==> src/rtl/sparse_pkg.sv <==
// Shared types and default sizing for the sparse encoder and its Sparse_MUX users.
// Optional zero-element statistics are enabled by defining SPARSE_ENCODER_STATS_EN.
package sparse_pkg;

  localparam int DEF_DATA_WIDTH = 8;
  localparam int DEF_BLOCK_LEN  = 8;

  typedef enum logic [1:0] {
    COLLECT   = 2'd0,
    EMIT_MASK = 2'd1,
    EMIT_VAL  = 2'd2
  } state_t;

endpackage

==> src/rtl/sparse_next_index.sv <==
// Combinational lowest-set-bit finder used to walk the pending mask during value emission.
module sparse_next_index #(
  parameter int N = 8
) (
  input  logic [N-1:0]         pending,
  output logic [$clog2(N)-1:0] idx,
  output logic                 found
);

  localparam int IW = $clog2(N);

  // Scanning high-to-low lets the last hit (the lowest index) win.
  always_comb begin
    idx   = '0;
    found = 1'b0;
    for (int i = N - 1; i >= 0; i--) begin
      if (pending[i]) begin
        idx   = IW'(i);
        found = 1'b1;
      end
    end
  end

endmodule

==> src/rtl/sparse_encoder.sv <==
// Dense-to-sparse block encoder: one mask beat per block followed by its nonzero values.
// Define SPARSE_ENCODER_STATS_EN to build the saturating zero_count statistic.
//
// Handshake: a beat moves on a port only in a cycle where its valid and ready are both 1;
// while out_valid is 1 and out_ready is 0 every out_* field is held unchanged.
module sparse_encoder
  import sparse_pkg::*;
#(
  parameter int DATA_WIDTH = DEF_DATA_WIDTH,
  parameter int BLOCK_LEN  = DEF_BLOCK_LEN
) (
  input  logic                  clk,
  input  logic                  rst_n,
  input  logic                  in_valid,
  output logic                  in_ready,
  input  logic [DATA_WIDTH-1:0] in_data,
  output logic                  out_valid,
  input  logic                  out_ready,
  output logic                  out_is_mask,
  output logic [BLOCK_LEN-1:0]  out_mask,
  output logic [DATA_WIDTH-1:0] out_data,
  output logic                  out_last,
  output logic [15:0]           zero_count,
  output state_t                fsm_state
);

  localparam int             IW       = $clog2(BLOCK_LEN);
  localparam logic [IW-1:0]  LAST_IDX = IW'(BLOCK_LEN - 1);

  state_t                 state, state_nxt;
  logic [IW-1:0]          cnt;
  logic [BLOCK_LEN-1:0]   mask_q;
  logic [BLOCK_LEN-1:0]   pend_q;
  logic [DATA_WIDTH-1:0]  mem [BLOCK_LEN];
  logic [IW-1:0]          idx;
  logic                   found;
  logic [BLOCK_LEN-1:0]   idx_onehot;
  logic                   accept;
  logic                   out_fire;
  logic                   nz;

  sparse_next_index #(.N(BLOCK_LEN)) u_next_index (
    .pending (pend_q),
    .idx     (idx),
    .found   (found)
  );

  assign idx_onehot = BLOCK_LEN'(1) << idx;
  assign accept     = in_valid && in_ready;
  assign out_fire   = out_valid && out_ready;
  assign nz         = (in_data != '0);
  assign fsm_state  = state;

  always_ff @(posedge clk or negedge rst_n) begin
    if (!rst_n) state <= COLLECT;
    else        state <= state_nxt;
  end

  always_comb begin
    state_nxt   = state;
    in_ready    = 1'b0;
    out_valid   = 1'b0;
    out_is_mask = 1'b0;
    out_last    = 1'b0;
    out_mask    = '0;
    out_data    = '0;
    case (state)
      COLLECT: begin
        in_ready = rst_n;
        if (in_valid && rst_n && cnt == LAST_IDX) state_nxt = EMIT_MASK;
      end
      EMIT_MASK: begin
        out_valid   = 1'b1;
        out_is_mask = 1'b1;
        out_mask    = mask_q;
        out_last    = (mask_q == '0);
        if (out_ready) state_nxt = (mask_q == '0) ? COLLECT : EMIT_VAL;
      end
      EMIT_VAL: begin
        out_valid = found;
        out_data  = mem[idx];
        // Last value beat is the one whose bit is the only one still pending.
        out_last  = ((pend_q & ~idx_onehot) == '0);
        if (out_ready && out_last) state_nxt = COLLECT;
      end
      default: state_nxt = COLLECT;
    endcase
  end

  always_ff @(posedge clk or negedge rst_n) begin
    if (!rst_n) begin
      cnt    <= '0;
      mask_q <= '0;
      pend_q <= '0;
    end else begin
      if (accept) begin
        cnt    <= (cnt == LAST_IDX) ? '0 : cnt + 1'b1;
        mask_q <= ((cnt == '0) ? '0 : mask_q) | (BLOCK_LEN'(nz) << cnt);
      end
      if (out_fire && state == EMIT_MASK) pend_q <= mask_q;
      if (out_fire && state == EMIT_VAL)  pend_q <= pend_q & ~idx_onehot;
    end
  end

  // Element storage needs no reset: it is only read in EMIT_VAL after a full block.
  always_ff @(posedge clk) begin
    if (accept) mem[cnt] <= in_data;
  end

`ifdef SPARSE_ENCODER_STATS_EN
  logic [15:0] zc_q;

  always_ff @(posedge clk or negedge rst_n) begin
    if (!rst_n)                                   zc_q <= '0;
    else if (accept && !nz && zc_q != 16'hFFFF)   zc_q <= zc_q + 16'd1;
  end

  assign zero_count = zc_q;
`else
  assign zero_count = '0;
`endif

endmodule

==> config.mk <==
export PLATFORM = ihp-sg13g2
export DESIGN_NAME = sparse_encoder
export DESIGN_NICKNAME = d
export VERILOG_FILES = /design/src/rtl/sparse_pkg.sv /design/src/rtl/sparse_next_index.sv /design/src/rtl/sparse_encoder.sv
export SDC_FILE = /design/constraint.sdc
export NUM_CORES = 1
export LEC_CHECK = 0
export BUFFER_PORTS_ARGS = -buffer_cell sg13g2_buf_2
export CAP_MARGIN = 0
export CORE_MARGIN = 18
export CORE_UTILIZATION = 54
export CTS_BUF_LIST = sg13g2_buf_2 sg13g2_buf_4 sg13g2_buf_8
export DETAILED_ROUTE_END_ITERATION = 6
export PLACE_DENSITY = 0.79
export SLEW_MARGIN = 15
export SYNTH_ARGS = -nofsm -noshare
export SYNTH_HDL_FRONTEND = slang
export SYNTH_SLANG_ARGS = --single-unit
==> constraint.sdc <==
create_clock -name clk -period 1.3 [get_ports clk]
set_input_delay 0.26 -clock clk [delete_from_list [all_inputs] [get_ports clk]]
set_output_delay 0.26 -clock clk [all_outputs]
set_load 0.01 [all_outputs]
==> impl_results.md, run 1 <==
- Crit path time final: 1.795 ns
- CP max stage delay: 0.20 ns
- Max VDD drop: 12.57 mV
- CTS tree: built
- Routed WL per cell: 26.21 um
- Register area: 0.004175 mm2
- Top-area cell type share of the netlist area: 0.5118
- Pleak: 375.7 nW
- Area leader, netlist: dfrbpq_1
- Final ANT Viol Nets: 0
- Via count of the first global-routing pass: 3801
- CP startpoint: pend_q[4]
- CP Capture Type: primary output
- # rows: 32
- Mapped cell area: 0.008136 mm2
- Core Box Area: 0.01481 mm2
- 1st-pass router iterations: 4
- Synth area leaders: dfrbpq_1, mux2_1, a221oi_1
- Tap cells: 0
- Crit path launch type: flip-flop
- Final hold violation count: 0
- CTS root buffer: buf_4
- GPL Wtd Cong: 0.4956
- Hold WC Path Type: primary input to flip-flop
- Sink Count: 85
- ANT cells: 0
- # IOs: 50
- # hold bufs at CTS: 0
- Die X-Extent: 158.7 um
- Final setup fails: 15
- Pre-CTS WS: -0.1523 ns
- First-pass GRT wire length: 25530 um
- Final worst slack: -0.4952 ns
- HP Start: out_ready
- Initial DRC Count: 235
- Flop-to-flop setup slack: -0.13 ns
- Max Fclk: 557.0 MHz
- H-Tree Depth: 4
- Total GRT Usage: 0.08861
- Failing checks: max-fanout violations, negative setup slack
- CP max stage cell: dfrbpq_2
- Initial antenna violation count: 0
- Slew Viols, Final: 0
- CP required: 1.04 ns
- Max-fanout violation count: 1
- Reg2Reg Depth: 12
- R2R Path End: pend_q[3]
- Total Wirelength: 16330 um
- Hold path depth: 2
- Multi-input logic area: 0.003268 mm2
- CP cell instances: buf_8, or2_1, o21ai_1, o21ai_1, buf_2, a221oi_1, a221oi_1, buf_2
- # port buffers: 33
- Fraction of layout instances using a drive strength above 1: 0.2071
- Period Utilization, post-route: 1.381
- Seq/Total Area, Yosys: 0.5118
- Avg Cell Area, Syn: 19.32 um2
- R2r startpoint: pend_q[4]
- Placed cell count: 569
- Ys Warns: 1
- Layout fillers: 656
- Overall Power: 0.01093 W
- Slew @ Worst Pin: 0.3370 ns
- Clk buf depth: 2
- Placed wire-length estimate: 12160 um
- WHS Endpoint: pend_q[6]
- Via/cell ratio: 5.904
- Vias: 3678
- Clock Skews: 0.003608 ns
- Synth Instances: 421
- Setup TNS Final: -4.842 ns
- Post-synth cell types: 34
- Full die area: 0.02520 mm2
- Status: finished with violations
- Area growth from synthesis to layout: 22.79%
- Pin count of the biggest net entering global routing: 17
- Crit Path Max Fanout: 6
- Nets: 626
- Grt ovf: 0
- Clock slew at reported path FFs: 0.04 ns
- Crit Path Class: flip-flop to primary output
- Final core occ: 0.6748
- Synth Register Bits: 85
- Worst Path Arrival: 1.54 ns
- Cts bufs inserted: 17
- Initial cell density of the core: 0.5495
- MaxCap Viol Count: 0
- RSZ-0062 raised after global routing: yes
- Die span in y: 158.7 um
- Power density cells: 1094 mW/mm2
- Slew margin rel.: 0.8656
- Clk Latency, worst-skew pair: 0.34 ns
- Drt drc: 0
- Fin cells: 623
-- cell families (layout without fill, tap and decap cells) --
logic type,after synthesis,after routing,synth area share
AND/OR/NAND/NOR,103,103,0.1162
AO/OA/AOI/OAI,90,90,0.1233
flip-flops,85,85,0.5118
buffers and inverters,71,195,0.09211
multiplexers,67,67,0.1494
XOR/XNOR,3,3,0.005353
other,2,80,0.001784
-- state kept, by name, summed over array words and instances, names as in the netlist --
| name | count |
|---|---|
| cnt | 3 |
| fsm_state | 2 |
| pend_q | 8 |
| mem | 64 |
| mask_q | 8 |
-- area by class of cell --
type	instances	share of cell area
clock inverter	11	0.005993
multi-input combinational	263	0.3271
clock buffer	17	0.03923
tie	80	0.05812
sequential	85	0.4179
timing repair buffer	149	0.1413
inverter	18	0.01035
-- metal layers --
metal / vias up / wire (um) / GRT usage
Metal1: 1860 / - / -
Metal2: 1644 / 8431 / 0.2293
Metal3: 174 / 6709 / 0.1307
Metal4: 0 / 1184 / 0.007512
Metal5: - / 0 / 0
-- stage by stage --
stage	area, um2	hold WS (ns)
after floorplan	8702	0.2708
after global placement	9097	0.3068
after detailed placement	9097	0.3107
after CTS	9814	0.08429
after global routing	9990	0.07381
final	9990	0.1012
-- how the worst max path moves through the flow --
stage,end,cells after the start
after floorplan,out_data[1],6
after global placement,out_data[2],8
after detailed placement,out_data[5],8
after CTS,out_data[5],9
after global routing,out_data[4],8
final,out_data[5],8
-- synth_stat cells (all sizes together) --
library cell and number:
mux2 67, dfrbpq 85, nand2b 5, o21ai 31, a221oi 23, or4 2, nand3 9, and3 2
and2 10, nand2 29, nor2 20, a21oi 15, nor2b 8, nor4 8, a22oi 11, xnor2 3
a21o 10, tiehi 1, buf 53, nor3 5, inv 18, tielo 1, or2 5
-- what timing repair did --
| action | 4_1_cts | 5_1_grt |
|---|---|---|
| endpoints found under the setup margin | 19 | 41 |
| pin swaps | 13 | 27 |
| setup buffers | 60 | 13 |
| gates resized for setup | 19 | 21 |
-- power breakdown --
group          switching [W]  total (W)  internal, W
registers           0.000555    0.00576      0.00521
logic                0.00170    0.00352      0.00182
clock network       0.000692    0.00165     0.000954
-- critical path: cells and delay by family, from the launching register on --
family	cells	cell delay, ns
DFF	1	0.20
and+or+nand+nor	1	0.11
AOI/OAI and AO/OA	4	0.58
buffers and inverters	3	0.31
-- placed cells by master, fill, tap and decap left out, drive strengths merged --
cell / netlist / layout
or2: 5 / 5
and3: 2 / 2
nand2: 29 / 29
nor2b: 8 / 8
and2: 10 / 10
nand3: 9 / 9
dfrbpq: 85 / 85
nor2: 20 / 20
a221oi: 23 / 23
inv: 18 / 29
xnor2: 3 / 3
tielo: 1 / 16
mux2: 67 / 67
or4: 2 / 2
nor3: 5 / 5
o21ai: 31 / 31
buf: 53 / 166
a21o: 10 / 10
tiehi: 1 / 64
a21oi: 15 / 15
a22oi: 11 / 11
nand2b: 5 / 5
nor4: 8 / 8
No activity file was read; power rests on OpenSTA's default activity.
==> run 2, diff against run 1 <==
--- a/config.mk
+++ b/config.mk
@@ -5,14 +5,15 @@
 export SDC_FILE = /design/constraint.sdc
 export NUM_CORES = 1
 export LEC_CHECK = 0
-export BUFFER_PORTS_ARGS = -buffer_cell sg13g2_buf_2
+export BUFFER_PORTS_ARGS = -buffer_cell sg13g2_buf_1
 export CAP_MARGIN = 0
 export CORE_MARGIN = 18
 export CORE_UTILIZATION = 54
 export CTS_BUF_LIST = sg13g2_buf_2 sg13g2_buf_4 sg13g2_buf_8
 export DETAILED_ROUTE_END_ITERATION = 6
-export PLACE_DENSITY = 0.79
+export PLACE_DENSITY = 0.8
 export SLEW_MARGIN = 15
 export SYNTH_ARGS = -nofsm -noshare
 export SYNTH_HDL_FRONTEND = slang
+export SYNTH_HIERARCHICAL = 1
 export SYNTH_SLANG_ARGS = --single-unit
==> run 2 against run 1 <==
Net effect:
- the flow still finishes with violations (max-fanout violations, negative setup slack)
- synthesized cell count fell by 12%
- sequential share of layout area barely moved
- highest routed layer unchanged
- hold slack improved by 0.034 ns
- flip-flop and latch count did not move
- critical path type unchanged
==> impl_results.md, run 2 <==
- Status: finished with violations
- Failing checks: max-fanout violations, negative setup slack
- Die span in y: 156.4 um
- RSZ-0062 raised after global routing: yes
- Register area: 0.004179 mm2
- Worst Path Arrival: 1.64 ns
- Slew margin rel.: 0.8644
- Nets: 571
- CTS tree: built
- # IOs: 50
- Metal2 wire length: 8666 um
- Placed Instance Area: 0.008961 mm2
- H-Tree Depth: 4
- Final worst slack: -0.5979 ns
- Fraction of layout instances using a drive strength above 1: 0.2007
- Total Wirelength: 15690 um
- 1st-pass router iterations: 4
- Slew @ Worst Pin: 0.3401 ns
- Seq/Total Area, Yosys: 0.5324
- Crit path launch type: flip-flop
- Total GRT Usage: 0.08827
- Power density cells: 1311 mW/mm2
- Crit Path Max Fanout: 5
- Main flop type after synthesis: dfrbpq_1
- Commonest non-fill, non-tap cell in the layout: buf_1
- Full die area: 0.02445 mm2
- # rows: 31
- First-pass GRT wire length: 23660 um
- CP Capture Type: primary output
- Wire length on Metal4: 905 um
- Post-synth cell types: 34
- Pleak: 331.7 nW
- # port buffers: 33
- Cts bufs inserted: 17
- Placed wire-length estimate: 11050 um
- Synth area leaders: dfrbpq_1, mux2_1, mux4_1
- Via/cell ratio: 5.907
- Clk buf depth: 2
- Clock Skews: 0.005672 ns
- Largest register FFs: 64
- Initial DRC Count: 209
- Hold WC Path Type: primary input to flip-flop
- Most frequent cells in the layout: buf_1, dfrbpq_1, mux2_1
- Synth Register Bits: 85
- Initial cell density of the core: 0.5563
- Layout fillers: 596
- Die X-Extent: 156.4 um
- Final hold violation count: 0
- Crit Path Class: flip-flop to primary output
- Max Fclk: 526.9 MHz
- Top reg by flops: mem
- Clk Latency, worst-skew pair: 0.34 ns
- Tap cells: 0
- Area leader, netlist: dfrbpq_1
- Most frequent cell after synthesis: dfrbpq_1
- Largest regs: mem (64), mask_q (8), pend_q (8)
- GPL Wtd Cong: 0.4793
- Final ANT Viol Nets: 0
- Overall Power: 0.01310 W
- ANT cells: 0
- # hold bufs at CTS: 0
- Pin count of the biggest net entering global routing: 17
- Grt ovf: 0
- Mapped cell area: 0.007822 mm2
- Slew Viols, Final: 0
- Placed cell count: 511
- Crit path time final: 1.898 ns
- Drt drc: 0
- Initial antenna violation count: 0
- Fin cells: 568
- Max-fanout violation count: 1
- Core Box Area: 0.01406 mm2
- Final setup fails: 19
- Multi-input logic area: 0.003313 mm2
- Routed wl Metal3: 6119 um
- Period Utilization, post-route: 1.460
- Avg Cell Area, Syn: 21.20 um2
- MaxCap Viol Count: 0
- Via count of the first global-routing pass: 3344
- Vias: 3355
- CP required: 1.04 ns
- Max VDD drop: 26.83 mV
- CTS root buffer: buf_4
- Routed WL per cell: 27.62 um
- Area growth from synthesis to layout: 27.74%
- Final instance area: 0.009992 mm2
- Most frequent cells after synthesis: dfrbpq_1, mux2_1, buf_1
- Top-area cell type share of the netlist area: 0.5324
- Clock slew at reported path FFs: 0.04 ns
- Ys Warns: 4
- Synth Instances: 369
- Sink Count: 85
-- run 2: cell count changes after synthesis, sizes merged, moves of 5 or more --
cell    previous run  this run
nor2              20         6
a221oi            23         0
a22oi             11         4
o21ai             31        23
inv               18        13
buf               53        43
mux4               0        16
-- run 2: worst paths after layout --
kind | from | slack, ns | depth (start not counted) | to
setup / recovery | pend_q[3] | -0.60 | 9 | out_last
hold / removal | out_ready | 0.14 | 2 | fsm_state[0]
setup reg to reg | pend_q[3] | -0.24 | 13 | pend_q[4]
hold reg to reg | mem[7][0] | 0.32 | 1 | mem[7][0]
max in group asynchronous | rst_n | 0.67 | 3 | pend_q[3]
min in group asynchronous | rst_n | 0.31 | 2 | fsm_state[0]
-- run 2: cell type report --
class / count / share of cell area
Tie cell: 80 / 0.05811
Inverter: 13 / 0.007808
Multi-Input combinational cell: 226 / 0.3316
Timing Repair Buffer: 136 / 0.1391
Clock buffer: 17 / 0.03922
Clock inverter: 11 / 0.005992
Sequential cell: 85 / 0.4182
-- run 2: logic make-up after synthesis --
group | Yosys count | synth area share
multiplexers | 84 | 0.2357
flip-flops | 85 | 0.5324
AND/OR/NAND/NOR | 91 | 0.1097
AO/OA/AOI/OAI | 48 | 0.05936
buffers and inverters | 56 | 0.05544
XOR/XNOR | 3 | 0.005567
other | 2 | 0.001856
-- run 2: metrics by stage --
stage	setup TNS (ns)	util	hold slack, ns	setup slack (ns)
after floorplan	-0.07415	-	0.2803	-0.07415
after global placement	-1.753	0.6373	0.3028	-0.1520
after detailed placement	-2.801	0.6373	0.3085	-0.2496
after CTS	-8.166	0.6917	0.1194	-0.5457
after global routing	-10.09	0.7106	0.1210	-0.6858
final	-6.017	0.7106	0.1355	-0.5979
-- run 2: layer usage --
| metal | vias to the layer above | share of wire | GRT usage |
|---|---|---|---|
| Metal5 | - | 0 | 0 |
| Metal4 | 0 | 0.058 | 0.002630 |
| Metal3 | 110 | 0.39 | 0.1233 |
| Metal2 | 1557 | 0.55 | 0.2414 |
| Metal1 | 1688 | - | - |
-- run 2: critical path, stage by stage, from the launching register on --
cell and delay, ns:
dfrbpq_2 0.19, nor2_2 0.06, nor2b_2 0.11, nor2b_2 0.13, buf_8 0.09, mux2_1 0.17, o21ai_1 0.12, nand4_1 0.18
o21ai_1 0.14, buf_2 0.12
-- run 2: power breakdown --
part	switching (W)	internal [W]
Sequential	0.000513	0.00525
Clock	0.000674	0.000954
Combinational	0.00227	0.00343
Total	0.00346	0.00964
-- run 2: what timing repair did --
action                                  CTS  global route
endpoints found under the setup margin   36            31
pin swaps                                13            27
setup buffers                            27            19
resized for setup                        31            48
